File: config.mk
export PLATFORM = asap7
export DESIGN_NAME = capture_counter_flat
export DESIGN_NICKNAME = d
export VERILOG_FILES = /design/src/rtl/capture_counter_pkg.sv /design/src/rtl/capture_counter_if.sv /design/src/rtl/capture_counter_cap_channel.sv /design/src/rtl/capture_counter.sv /design/src/flat_wrapper.sv
export SDC_FILE = /design/constraint.sdc
export NUM_CORES = 1
export LEC_CHECK = 0
export BUFFER_PORTS_ARGS = -buffer_cell BUFx2_ASAP7_75t_R
export CAP_MARGIN = 20
export CORE_MARGIN = 1
export CORE_UTILIZATION = 56
export CORNER = BC
export CTS_CLUSTER_DIAMETER = 10
export DETAILED_ROUTE_END_ITERATION = 10
export HOLD_SLACK_MARGIN = 8.0
export PLACE_DENSITY = 0.9
export SLEW_MARGIN = 20
export SYNTH_ARGS = -nofsm -noshare
export SYNTH_HDL_FRONTEND = slang
export SYNTH_SLANG_ARGS = --single-unit
File: constraint.sdc
# times in ps, capacitances in fF
create_clock -name clk -period 330 [get_ports clk]
set_clock_uncertainty 5 [all_clocks]
set_input_delay 16.5 -clock clk [delete_from_list [all_inputs] [get_ports clk]]
set_output_delay 16.5 -clock clk [all_outputs]
set_load 3 [all_outputs]
File: src/rtl/capture_counter_pkg.sv
// Shared definitions for the capture counter: count direction encodings and
// the per-channel capture action decode.
package capture_counter_pkg;

  localparam logic DIR_UP   = 1'b0;
  localparam logic DIR_DOWN = 1'b1;

  typedef enum logic [2:0] {
    CAP_IDLE,
    CAP_FIRST,
    CAP_OVERRUN,
    CAP_CLEAR,
    CAP_RESTART
  } cap_op_e;

  // A clear in the same cycle as a capture acts as clear-then-capture, so the
  // fresh sample is valid with no overrun.
  function automatic cap_op_e cap_decode(input logic cap, input logic clr, input logic vld);
    cap_op_e op;
    op = CAP_IDLE;
    if (clr && cap) begin
      op = CAP_RESTART;
    end else if (clr) begin
      op = CAP_CLEAR;
    end else if (cap) begin
      op = vld ? CAP_OVERRUN : CAP_FIRST;
    end
    return op;
  endfunction

endpackage

File: src/rtl/capture_counter_if.sv
// Control, counter and capture signals of the capture counter, grouped as one bus.
interface capture_counter_if #(
  parameter int WIDTH = 32,
  parameter int N_CAP = 2
);

  logic                   en;
  logic                   dir;
  logic                   load;
  logic [WIDTH-1:0]       load_val;
  logic [WIDTH-1:0]       limit;
  logic [N_CAP-1:0]       cap;
  logic [N_CAP-1:0]       cap_clr;
  logic [WIDTH-1:0]       cnt;
  logic                   wrap;
  logic [N_CAP*WIDTH-1:0] cap_val;
  logic [N_CAP-1:0]       cap_vld;
  logic [N_CAP-1:0]       cap_ovr;

  modport master (
    output en, dir, load, load_val, limit, cap, cap_clr,
    input  cnt, wrap, cap_val, cap_vld, cap_ovr
  );

  modport slave (
    input  en, dir, load, load_val, limit, cap, cap_clr,
    output cnt, wrap, cap_val, cap_vld, cap_ovr
  );

endinterface

File: src/rtl/capture_counter_cap_channel.sv
// One capture channel: a timestamp register with valid and sticky overrun flags.
module capture_counter_cap_channel
  import capture_counter_pkg::*;
#(
  parameter int WIDTH = 32
) (
  input  logic             clk,
  input  logic             reset,
  input  logic             cap,
  input  logic             cap_clr,
  input  logic [WIDTH-1:0] cnt,
  output logic [WIDTH-1:0] val,
  output logic             vld,
  output logic             ovr
);

  logic [WIDTH-1:0] val_q, val_d;
  logic             vld_q, vld_d;
  logic             ovr_q, ovr_d;
  cap_op_e          op;

  assign op = cap_decode(cap, cap_clr, vld_q);

  always_comb begin
    val_d = val_q;
    vld_d = vld_q;
    ovr_d = ovr_q;
    unique case (op)
      CAP_FIRST: begin
        val_d = cnt;
        vld_d = 1'b1;
      end
      // Newest sample replaces the unread one; the loss is recorded in ovr.
      CAP_OVERRUN: begin
        val_d = cnt;
        ovr_d = 1'b1;
      end
      CAP_CLEAR: begin
        vld_d = 1'b0;
        ovr_d = 1'b0;
      end
      CAP_RESTART: begin
        val_d = cnt;
        vld_d = 1'b1;
        ovr_d = 1'b0;
      end
      default: begin
        val_d = val_q;
      end
    endcase
  end

  always_ff @(posedge clk) begin
    if (reset) begin
      val_q <= '0;
      vld_q <= 1'b0;
      ovr_q <= 1'b0;
    end else begin
      val_q <= val_d;
      vld_q <= vld_d;
      ovr_q <= ovr_d;
    end
  end

  assign val = val_q;
  assign vld = vld_q;
  assign ovr = ovr_q;

endmodule

File: src/rtl/capture_counter.sv
// Up/down cycle counter with runtime wrap limit, parallel load and N_CAP
// independent timestamp capture channels.
module capture_counter
  import capture_counter_pkg::*;
#(
  parameter int WIDTH = 32,
  parameter int N_CAP = 2
) (
  input  logic              clk,
  input  logic              reset,
  capture_counter_if.slave  bus
);

  logic [WIDTH-1:0]       cnt_q, cnt_d;
  logic                   wrap_q, wrap_d;
  logic [N_CAP*WIDTH-1:0] cap_val_w;
  logic [N_CAP-1:0]       cap_vld_w;
  logic [N_CAP-1:0]       cap_ovr_w;

  // Wrap is decided by comparison against limit before any arithmetic, so an
  // all-ones limit behaves as a plain modulo counter with no overflow path.
  always_comb begin
    cnt_d  = cnt_q;
    wrap_d = 1'b0;
    if (bus.load) begin
      cnt_d = bus.load_val;
    end else if (bus.en) begin
      case (bus.dir)
        DIR_UP: begin
          if (cnt_q >= bus.limit) begin
            cnt_d  = '0;
            wrap_d = 1'b1;
          end else begin
            cnt_d = cnt_q + WIDTH'(1);
          end
        end
        DIR_DOWN: begin
          if (cnt_q == '0) begin
            cnt_d  = bus.limit;
            wrap_d = 1'b1;
          end else begin
            cnt_d = cnt_q - WIDTH'(1);
          end
        end
        default: begin
          cnt_d = cnt_q;
        end
      endcase
    end
  end

  always_ff @(posedge clk) begin
    if (reset) begin
      cnt_q  <= '0;
      wrap_q <= 1'b0;
    end else begin
      cnt_q  <= cnt_d;
      wrap_q <= wrap_d;
    end
  end

  // Channels sample the registered count, i.e. the value shown on cnt in the
  // cycle the strobe is high, independent of load/en on the same edge.
  generate
    for (genvar gi = 0; gi < N_CAP; gi++) begin : g_cap
      capture_counter_cap_channel #(
        .WIDTH (WIDTH)
      ) u_chan (
        .clk     (clk),
        .reset   (reset),
        .cap     (bus.cap[gi]),
        .cap_clr (bus.cap_clr[gi]),
        .cnt     (cnt_q),
        .val     (cap_val_w[gi*WIDTH +: WIDTH]),
        .vld     (cap_vld_w[gi]),
        .ovr     (cap_ovr_w[gi])
      );
    end
  endgenerate

  assign bus.cnt     = cnt_q;
  assign bus.wrap    = wrap_q;
  assign bus.cap_val = cap_val_w;
  assign bus.cap_vld = cap_vld_w;
  assign bus.cap_ovr = cap_ovr_w;

endmodule

File: src/flat_wrapper.sv
// flat-port wrapper written by rule: the top's interface ports become plain ports
module capture_counter_flat import capture_counter_pkg::*;
#(
  parameter int WIDTH = 32,
  parameter int N_CAP = 2
)
  (clk, reset, bus_en, bus_dir, bus_load, bus_load_val, bus_limit, bus_cap, bus_cap_clr, bus_cnt, bus_wrap, bus_cap_val, bus_cap_vld, bus_cap_ovr);
  capture_counter_if #(.WIDTH(WIDTH), .N_CAP(N_CAP)) bus_i ();
  input  logic clk;
  input  logic reset;
  input wire logic [$bits(bus_i.en)-1:0] bus_en;
  input wire logic [$bits(bus_i.dir)-1:0] bus_dir;
  input wire logic [$bits(bus_i.load)-1:0] bus_load;
  input wire logic [$bits(bus_i.load_val)-1:0] bus_load_val;
  input wire logic [$bits(bus_i.limit)-1:0] bus_limit;
  input wire logic [$bits(bus_i.cap)-1:0] bus_cap;
  input wire logic [$bits(bus_i.cap_clr)-1:0] bus_cap_clr;
  output wire logic [$bits(bus_i.cnt)-1:0] bus_cnt;
  output wire logic [$bits(bus_i.wrap)-1:0] bus_wrap;
  output wire logic [$bits(bus_i.cap_val)-1:0] bus_cap_val;
  output wire logic [$bits(bus_i.cap_vld)-1:0] bus_cap_vld;
  output wire logic [$bits(bus_i.cap_ovr)-1:0] bus_cap_ovr;
  assign bus_i.en = bus_en;
  assign bus_i.dir = bus_dir;
  assign bus_i.load = bus_load;
  assign bus_i.load_val = bus_load_val;
  assign bus_i.limit = bus_limit;
  assign bus_i.cap = bus_cap;
  assign bus_i.cap_clr = bus_cap_clr;
  assign bus_cnt = bus_i.cnt;
  assign bus_wrap = bus_i.wrap;
  assign bus_cap_val = bus_i.cap_val;
  assign bus_cap_vld = bus_i.cap_vld;
  assign bus_cap_ovr = bus_i.cap_ovr;
  capture_counter #(.WIDTH(WIDTH), .N_CAP(N_CAP)) u_core (.clk(clk), .reset(reset), .bus(bus_i));
endmodule
### Word-level counts from Yosys, hierarchy flattened

Cells that the tools add are included.

* equal/unequal tests: 8
* divide/modulo/power cells: 0
* $mul: 0
* bitwise logic cells: 2
* reductions and logical operators: 15
* shifts and indexed selects: 0
* add/subtract/negate cells: 2
* magnitude comparators: 1
* multiplexer cells: 20

Operators with widths (count)
* 2-to-1 mux 32 bit: 4
* one-hot mux 32 bit (2 select lines): 1
* adder 32 x 1 -> 32 bit, second input constant: 1
* >= comparator 32 bit: 1
* zero test 32 bit: 1
* subtractor 32 x 1 -> 32 bit, second input constant: 1
* == test 3 x 2 -> 1 bit, second input constant: 4
* 2-to-1 mux 2 bit: 6
* one-hot mux 1 bit (2 select lines): 5
* nonzero test 2 bit: 5
* OR reduction 3 bit: 3
* OR reduction 2 bit: 4
* == test 3 x 1 -> 1 bit, second input constant: 2
* == test 3 bit, second input constant: 2
* 2-to-1 mux 3 bit: 2
* logical AND 1 bit: 2
* 2-to-1 mux 1 bit: 2
* inverter 1 bit: 2

* flip-flop bits (word level): 101
* bits in writable memories: 0
* memories: 0
* logic and storage cells: 56
* bits of input ports: 73
* ROM bits: 0
* latch bits: 0
* output and inout bits: 101

### Longest topological paths before layout

Gate-level depths: netlist (run 1).

* depth after elaboration: 7
* mapped depth: 11
* depth with buffers taken out: 8

### Cells and area by module

Synthesis (run 1) repeated with hierarchy kept, for this count alone.

* cell total of the unflattened synthesis: 832
* area total of the unflattened synthesis: 100.398 sq um

By module, submodules not included
* capture_counter: seq. area each 9.623 sq um, area an instance 61.703 sq um, cells each 536, instances 1
* capture_counter_cap_channel: seq. area each 9.914 sq um, area an instance 19.348 sq um, cells each 148, instances 2

### Least setup slack after synthesis (run 1)

Ideal clock, no wire load.

* path kind: flip-flop to flip-flop
* start: reg u_core.cnt_q[3], in the netlist u_core.bus.cnt[3]
* end: reg u_core.cnt_q[30], in the netlist u_core.bus.cnt[30]
* data required time: 309.8 ps
* path buffers: 1
* stages on the path, launching flop included: 10
* setup time: 15.2 ps
* path slack: 37.8 ps
* clock period less this slack: 292.2 ps
* arrival time: 272.0 ps
* path through: DFFHQNx1 -> BUFx6f -> OR4x2 -> OR4x1 -> OR4x2 -> OR3x2 -> OR3x2 -> XNOR2x1 -> AO221x1 -> AND3x2

* longest elaborated chain between the ends: 5
* elaborated cells on any way between the ends: 9
* those cells by class: add/sub: 2; order compare: 1; mux: 5; reduce/logical: 1

RTL lines
* from (decl): line capture_counter.sv:14 `logic [WIDTH-1:0] cnt_q, cnt_d;`
* from (signal assigned): line capture_counter.sv:57 `cnt_q <= cnt_d;`
* subtractor 32 x 1 -> 32 bit, or another cell as far along: line capture_counter.sv:42 `cnt_d = cnt_q - WIDTH'(1);`
* 2-to-1 mux 32 bit (on tied branches): line capture_counter.sv:38, capture_counter.sv:30
* one-hot mux 32 bit (2 select lines) (*): line capture_counter.sv:28 `case (bus.dir)`
* 2-to-1 mux 32 bit (*): line capture_counter.sv:27 `end else if (bus.en) begin`
* 2-to-1 mux 32 bit (*): line capture_counter.sv:25 `if (bus.load) begin`

Every way passes the cells marked *; elsewhere a longest branch is shown, timed or not. The select of a mux whose other input is x is not followed.
A chain may end at the register's enable or synchronous reset.

### Worst setup path in the final report (run 1)

* start: reg u_core.cnt_q[1], in the netlist u_core.bus.cnt[1]
* end: reg u_core.cnt_q[21], in the netlist u_core.bus.cnt[21]

Same word-level chain as after synthesis.

==> flow_summary.yaml, run 1 <==
run_status:
  status: "completed"
floorplan:
  die_x_um: 15.3
  pin_count: 174
  die_h_um: 15.3
  core_um2: 171
  dieArea_um2: 234
  rows: 48
  start_util: 0.576
setup_path:
  cp.depth: 11
  rr_worst_depth: 11
  worstSetupStartpointType: "register"
  cp-end-kind: "register"
  worstPathArrival_ps: 356
  worstPathRequired_ps: 376
  path_class: "reg -> reg"
  slowest_stage: "DFFHQNx1"
  cp_top_family: "compound AO/OA/AOI/OAI gates"
  cp_num_buf_inv: 3
  cp_cell_sequence: "BUFx3, AO222x2, AO31x2, AO222x2, AO221x1, AO31x2, AND2x2, BUFx3, AO21x1, AO32x1, BUFx2"
  crit_start: "u_core.bus.cnt[1]"
  cp_max_fo: 13
  slowest_delay_ps: 44
  worstReg2RegStart: "u_core.bus.cnt[1]"
synth:
  synth_nets: 898
  ys_warn_count: 1
  yosysTopAreaCell: "DFFHQNx1"
  postSynthAreaPerCell_um2: 0.120
  netlist_top_cells_count: "112 x INVx1, 101 x DFFHQNx1, 85 x OA211x2, 77 x BUFx2, 77 x NAND2x1"
  ys.flop_type: "DFFHQNx1"
  synth.most_common_cell: "INVx1"
  ys_async_sr_fraction: 0
  netlist_instances: 825
  netlist_area_um2: 98.8
  synthDistinctLibCells: 40
  synthTopCellsByArea: "DFFHQNx1 30%, OA211x2 10%, XNOR2x2 7.3%"
  synth_top_area_share: 0.298
  ys_ff_latch: 101
  seq_area_frac_synth: 0.298
layout:
  n_antenna_cell: 0
  drive_above_1_share: 0.528
  fill_cells: 844
  nets: 1143
  syn2layout_area_growth_pct: 22.0
route:
  drc: 0
  postRouteAntennaNets: 0
  viasPerCell: 7.76
  wl_mm: 2.71
  vias: 9068
  first_pass_iters: 4
  routedWlPerCell_um: 2.32
  drtIter0Drc: 372
placement:
  place.gp.congestion: 0.628
  dp_hpwl_mm: 1.93
  io_buffer_count: 173
sta:
  holdWs_ps: 9.07
  finalHoldViolations: 0
  setup_viol: 0
  setup_tns_ps: 0
  period_share: 0.942
  rsz0062_at_grt: "no"
  fin_crit_ps: 311
  relSlewSlack: 0.288
  worstMarginPinSlew_ps: 228
  timing.fmax_mhz: 3220
  report.final.slew_viol_count: 0
grt:
  grt-ovfl-total: 0
  use_m4: 0.0488
  grt_pass1_wl_mm: 4.11
  track_usage: 0.140
  use_m2: 0.290
  grt_max_degree: 67
  first_global_vias: 8095
  grt-busiest-layer: "M3"
  m3_usage: 0.294
worst_hold_path:
  min_path_type: "in -> reg"
  min-delay-start: "bus_dir"
  worstHoldPathCells: 3
clocking:
  cts.htree.levels: 3
  root_buffer: "BUFx4"
  clk_path_buf_depth: 2
  cts.sinks: 101
  post-cts-setup-buffers: 0
  cts-buffers-inserted: 9
  clk_pin_slew_ps: 22
  clk-insertion-delay-late_ps: 50
  cts-resized-gates: 0
  cts_tree: "built"
power_and_ir_drop:
  p_leak_nw: 77.7
  peakVddDrop_mv: 3.51
  p_per_area_nw_per_um2: 10000
run:
  maxCapViolCount: 0
-- placed cells by master, fill, tap and decap left out, drive strengths merged, types with 2 or more instances in the layout --
master and count:
AND4 20, AO21 38, MAJ 7, DFFHQN 101, OR3 31, OAI21 11
OR5 2, AND3 35, NAND2 77, OA211 85, AND5 5, AND2 26
XNOR2 46, OR4 13, BUF 326, AO22 14, AO31 3, AOI21 6
OA21 33, AO32 7, NOR2 16, OA22 8, OAI22 2, AO221 22
AO222 3, INV 115, OR2 15
-- repair_timing --
| item | CTS | global route |
|---|---|---|
| hold endpoints to repair | 37 | 1 |
| hold buffers | 100 | 1 |
| setup endpoints to repair | 0 | 0 |
-- path summary, 6_finish.rpt --
| check | end | slack, ps |
|---|---|---|
| worst max-delay path | u_core.bus.cnt[21] | 19 |
| worst min-delay path | u_core.bus.cnt[15] | 9 |
| worst max register to register | u_core.bus.cnt[21] | 19 |
| worst min register to register | u_core.g_cap[0].u_chan.val[4] | 46 |
-- registers in the layout (all words and copies together) (netlist names) --
register and count:
u_core.g_cap.u_chan.vld 2, u_core.bus.cnt 32, u_core.bus.wrap 1, u_core.g_cap.u_chan.ovr 2, u_core.g_cap.u_chan.val 64
-- per-stage QoR --
step            util  cells  power (mW)  setup WS (ps)  instance area [um^2]
5_1_grt        0.703   1168        1.24           15.1                   121
3_3_place_gp   0.652   1054       0.934           36.4                   112
3_5_place_dp   0.652   1054       0.938           33.5                   112
2_1_floorplan      -    825       0.842           37.8                  98.8
4_1_cts        0.703   1167        1.20           23.1                   120
6_report       0.703   1168        1.21           19.2                   121
-- kinds of logic after synthesis --
group	Yosys count	synth area share
AO/OA/AOI/OAI	236	0.282
XOR/XNOR	47	0.0764
adder cells (fa/ha/maj)	7	0.00930
flip-flops	101	0.298
AND/OR/NAND/NOR	240	0.222
buffers and inverters	194	0.112
-- worst min-delay path, stage by stage --
cell,delay (ps)
BUFx2,20
AO21x1,19
OA211x2,21
-- routing by layer --
layer,share of wire,wire length (um)
M3,0.49,1330
M7,0,0
M6,0,0
M5,0.053,143
M2,0.29,798
M4,0.16,438
-- final cells by class --
cell class              instances  area, um^2  area share
multi-input cells             530        58.3       0.484
flip-flops and latches        101        29.5       0.244
repair buffers                316        23.6       0.196
inverters                     112        4.91      0.0408
well taps                      96        2.80      0.0232
clock buffers                  10        1.15     0.00955
clock inverters                 3       0.277     0.00230
-- power breakdown --
part           total (mW)  switching [mW]  internal, mW  leakage, nW
registers           0.515          0.0208         0.494         16.3
clock network       0.254           0.161        0.0930         1.13
logic               0.441           0.213         0.227         60.2
Power figures use the tool's default switching activity.
==> run 2: changes to the inputs <==
--- a/config.mk
+++ b/config.mk
@@ -10,8 +10,10 @@
 export CORE_MARGIN = 1
 export CORE_UTILIZATION = 56
 export CORNER = BC
+export CTS_BUF_LIST = BUFx16f_ASAP7_75t_R
 export CTS_CLUSTER_DIAMETER = 10
 export DETAILED_ROUTE_END_ITERATION = 10
+export GPL_TIMING_DRIVEN = 0
 export HOLD_SLACK_MARGIN = 8.0
 export PLACE_DENSITY = 0.9
 export SLEW_MARGIN = 20
==> flow_summary.yaml, run 2 (same netlist as run 1, synthesis figures left out) <==
sta:
  relSlewSlack: 0.797
  setup_viol: 0
  report.final.slew_viol_count: 0
  period_share: 0.979
  worstMarginPinSlew_ps: 65.1
  rsz0062_at_grt: "no"
  timing.fmax_mhz: 3090
  worst_slack_ps: 6.79
  setup_tns_ps: 0
  fin_crit_ps: 323
  finalHoldViolations: 0
setup_path:
  cp_max_fo: 10
  timing.rr.end: "u_core.bus.cnt[22]"
  worstPathArrival_ps: 348
  worstReg2RegStart: "u_core.bus.cnt[3]"
  worstSetupStartpointType: "register"
  worstPathRequired_ps: 355
  path_class: "reg -> reg"
  cp-end-kind: "register"
  rr_worst_depth: 10
  r2r_slack_ps: 7
worst_hold_path:
  min-delay-start: "bus_load_val[4]"
  min_to: "u_core.bus.cnt[4]"
  worstHoldPathCells: 3
  min_path_type: "in -> reg"
route:
  postRouteAntennaNets: 0
  routedWlPerCell_um: 2.48
  first_pass_iters: 4
  drc: 0
  vias: 9029
  drtIter0Drc: 327
  viasPerCell: 7.89
  wl_mm: 2.84
layout:
  final_common_cell: "BUFx2"
  layout_common_cells: "284 x BUFx2, 112 x INVx1, 101 x DFFHQNx1, 85 x OA211x2, 77 x NAND2x1"
  ff_latch_area_um2: 29.5
  multiInputGateArea_um2: 58.3
  postLayoutCoreUtil: 0.705
  syn2layout_area_growth_pct: 22.3
  n_antenna_cell: 0
  drive_above_1_share: 0.516
  nets: 1116
  fin_area_um2: 121
  largest_reg_flops: 64
  fill_cells: 856
grt:
  grt-ovfl-total: 0
  grt_pass1_wl_mm: 4.19
  track_usage: 0.145
  first_global_vias: 8019
  grt_max_degree: 19
power_and_ir_drop:
  peakVddDrop_mv: 4.92
  p_comb_frac: 0.304
  finalPower_mw: 1.42
  p_leak_nw: 77.8
  p_int_mw: 0.971
  p_per_area_nw_per_um2: 11700
  clockPowerShare: 0.335
  p_switching_mw: 0.446
  seqPwrFrac: 0.362
  p_sw_frac: 0.314
clocking:
  root_buffer: "BUFx16f"
  post-cts-setup-buffers: 0
  cts-buffers-inserted: 9
  clk_pin_slew_ps: 11
  cts_tree: "built"
  cts-resized-gates: 0
  cts.sinks: 101
  cts.htree.levels: 3
  clk_path_buf_depth: 2
  clk-insertion-delay-late_ps: 40
floorplan:
  core_um2: 171
  rows: 48
  pin_count: 174
  dieArea_um2: 234
  die_h_um: 15.3
  start_util: 0.576
  die_x_um: 15.3
run:
  maxCapViolCount: 0
placement:
  place_area_um2: 114
  pre_cts_ws_ps: 15.3
  io_buffer_count: 170
  place.gp.congestion: 0.627
  dp_hpwl_mm: 2.11
run_status:
  status: "completed"
[run 2: changes by cell type in the layout (fill, tap and decap cells not counted), sizes merged]
cell / before / now
BUF: 326 / 298
CKINVDC: 0 / 3
INV: 115 / 116
[run 2: power groups by stage]
| stage | Clock (mW) | Combinational [mW] | Sequential [mW] |
|---|---|---|---|
| floorplan | 0 | 0.319 | 0.523 |
| global placement | 0 | 0.412 | 0.524 |
| detailed placement | 0 | 0.415 | 0.525 |
| CTS | 0.473 | 0.425 | 0.513 |
| global route | 0.486 | 0.443 | 0.513 |
| finish | 0.474 | 0.430 | 0.513 |
[run 2: worst max-delay path, cell delays in order (launching register included)]
cell	delay, ps
DFFHQNx1	38
BUFx6f	17
AND4x1	33
AND5x2	42
AND4x1	26
BUFx3	20
AND3x1	33
BUFx2	30
AO22x1	23
AO222x2	19
OA21x2	16
[run 2: metrics by stage]
step,hold WS (ps),cells
floorplan,15.1,825
global placement,27.9,1091
detailed placement,28.3,1091
CTS,8.22,1141
global route,8.14,1144
finish,9.26,1144
[run 2: area by class of cell]
type | instances | share of cell area
clock inverters | 7 | 0.0105
multi-input cells | 530 | 0.483
clock buffers | 9 | 0.0239
flip-flops and latches | 101 | 0.244
inverters | 112 | 0.0405
repair buffers | 207 | 0.125
plain buffers | 82 | 0.0508
well taps | 96 | 0.0232
[run 2: routing by layer]
metal / up-vias / wire (um) / track usage / part of all wire
M1: 3300 / - / - / -
M2: 4598 / 854 / 0.319 / 0.30
M3: 976 / 1310 / 0.283 / 0.46
M4: 155 / 524 / 0.0555 / 0.18
M5: 0 / 146 / 0.0497 / 0.051
M6: 0 / 0 / 0 / 0
M7: - / 0 / 0 / 0
[run 2: worst max-delay path by stage]
| stage | startpoint | to | slack [ps] | cells after the start |
|---|---|---|---|---|
| detailed placement | u_core.bus.cnt[3] | u_core.bus.cnt[22] | 15 | 10 |
| global placement | u_core.bus.cnt[3] | u_core.bus.cnt[22] | 15 | 10 |
| floorplan | u_core.bus.cnt[3] | u_core.bus.cnt[30] | 38 | 9 |
| CTS | u_core.bus.cnt[3] | u_core.bus.cnt[22] | 18 | 10 |
| global route | u_core.bus.cnt[3] | u_core.bus.cnt[25] | 5 | 10 |
| finish | u_core.bus.cnt[3] | u_core.bus.cnt[22] | 7 | 10 |
[run 2: what timing repair did]
action,CTS,global route
setup endpoints to repair,0,0
hold buffers,34,3
endpoints found under the hold margin,27,4
==> run 3: changes to the inputs <==
--- a/config.mk
+++ b/config.mk
@@ -16,6 +16,7 @@
 export GPL_TIMING_DRIVEN = 0
 export HOLD_SLACK_MARGIN = 8.0
 export PLACE_DENSITY = 0.9
+export RECOVER_POWER = 100
 export SLEW_MARGIN = 20
 export SYNTH_ARGS = -nofsm -noshare
 export SYNTH_HDL_FRONTEND = slang
==> flow_summary.yaml, run 3 (same netlist as run 1, synthesis figures left out) <==
placement:
  dp_hpwl_mm: 2.11
  place.gp.congestion: 0.627
  io_buffer_count: 170
setup_path:
  cp.depth: 11
  timing.rr.end: "u_core.bus.cnt[24]"
  cp_max_fo: 10
  worstReg2RegStart: "u_core.bus.cnt[3]"
  endpoint: "u_core.bus.cnt[24]"
  cp_cell_sequence: "BUFx6f, AND4x1, AND5x2, AND4x1, BUFx3, AOI21x1, BUFx2, BUFx2, AO22x1, AO21x1, OA21x2"
  worstPathRequired_ps: 358
  cp_num_buf_inv: 4
  slowest_delay_ps: 42
  path_class: "reg -> reg"
  rr_worst_depth: 11
  cp-end-kind: "register"
  slowest_stage: "AND5x2"
  worstPathArrival_ps: 352
  crit_start: "u_core.bus.cnt[3]"
  r2r_slack_ps: 6
  worstSetupStartpointType: "register"
  cp_top_family: "simple AND/OR/NAND/NOR gates"
layout:
  layout_common_cells: "287 x BUFx2, 112 x INVx1, 101 x DFFHQNx1, 85 x OA211x2, 77 x NAND2x1"
  final_common_cell: "BUFx2"
  drive_above_1_share: 0.514
  n_antenna_cell: 0
  syn2layout_area_growth_pct: 22.2
  nets: 1116
  largest_reg_flops: 64
floorplan:
  start_util: 0.576
  rows: 48
  pin_count: 174
  core_um2: 171
  die_h_um: 15.3
  die_x_um: 15.3
  dieArea_um2: 234
clocking:
  cts_tree: "built"
  clk_path_buf_depth: 2
  clk_pin_slew_ps: 11
  cts-buffers-inserted: 9
  post-cts-setup-buffers: 0
  cts.htree.levels: 3
  clk-insertion-delay-late_ps: 40
  root_buffer: "BUFx16f"
  cts.sinks: 101
grt:
  grt_max_degree: 19
  track_usage: 0.145
  grt_pass1_wl_mm: 4.19
  first_global_vias: 8019
  grt-ovfl-total: 0
route:
  vias: 9050
  postRouteAntennaNets: 0
  drtIter0Drc: 330
  first_pass_iters: 4
  routedWlPerCell_um: 2.49
  wl_mm: 2.84
  drc: 0
  viasPerCell: 7.91
sta:
  rsz0062_at_grt: "no"
  period_share: 0.981
  relSlewSlack: 0.800
  fin_crit_ps: 324
  report.final.slew_viol_count: 0
  timing.fmax_mhz: 3090
  finalHoldViolations: 0
  holdWs_ps: 9.35
  worstMarginPinSlew_ps: 63.9
  setup_tns_ps: 0
  setup_viol: 0
power_and_ir_drop:
  peakVddDrop_mv: 4.92
  finalPower_mw: 1.42
  p_per_area_nw_per_um2: 11700
  p_leak_nw: 77.6
worst_hold_path:
  min_path_type: "in -> reg"
run_status:
  status: "completed"
run:
  maxCapViolCount: 0
## run 3: power by group
part	switching [mW]	internal, mW	total (mW)
Sequential	0.0133	0.499	0.512
Combinational	0.222	0.209	0.430
Clock	0.211	0.263	0.474
## run 3: worst min-delay path: stages
cell and delay, ps:
BUFx2 11, OA211x2 21, OA31x2 17
## run 3: final cells by class
cell class              count  area, um^2
multi-input cells         530        58.3
fillers                   861        50.7
flip-flops and latches    101        29.5
repair buffers            207        15.1
plain buffers              82        6.07
inverters                 112        4.90
clock buffers               9        2.89
well taps                  96        2.80
clock inverters             7        1.27
## run 3: worst min-delay path by stage
stage	startpoint	endpoint	slack, ps	cells past startpoint
5_1_grt	bus_load_val[2]	u_core.bus.cnt[2]	8	3
6_report	bus_load_val[2]	u_core.bus.cnt[2]	9	3
3_3_place_gp	bus_cap_clr[0]	u_core.g_cap[0].u_chan.ovr	28	3
3_5_place_dp	bus_cap_clr[1]	u_core.g_cap[1].u_chan.ovr	28	3
2_1_floorplan	bus_cap_clr[0]	u_core.g_cap[0].u_chan.ovr	15	2
4_1_cts	bus_load_val[22]	u_core.bus.cnt[22]	8	3
## run 3: timing repair
item | CTS | global route
endpoints found under the hold margin | 27 | 4
resized for setup | 0 | 0
hold buffers | 34 | 3
## run 3: metal layers
| layer | wire length, um | track usage | part of all wire | up-vias |
|---|---|---|---|---|
| M4 | 544 | 0.0555 | 0.19 | 147 |
| M5 | 148 | 0.0497 | 0.052 | 0 |
| M2 | 844 | 0.319 | 0.30 | 4596 |
| M7 | 0 | 0 | 0 | - |
| M1 | - | - | - | 3300 |
| M6 | 0 | 0 | 0 | 0 |
| M3 | 1310 | 0.283 | 0.46 | 1007 |
## run 3: per-stage QoR
stage / cell area (um^2) / utilization / worst slack (ps) / std cells
2_1_floorplan: 98.8 / - / 37.8 / 825
3_3_place_gp: 114 / 0.665 / 14.7 / 1091
3_5_place_dp: 114 / 0.665 / 15.3 / 1091
4_1_cts: 121 / 0.704 / 18.3 / 1141
5_1_grt: 121 / 0.704 / 5.08 / 1144
6_report: 121 / 0.704 / 6.36 / 1144
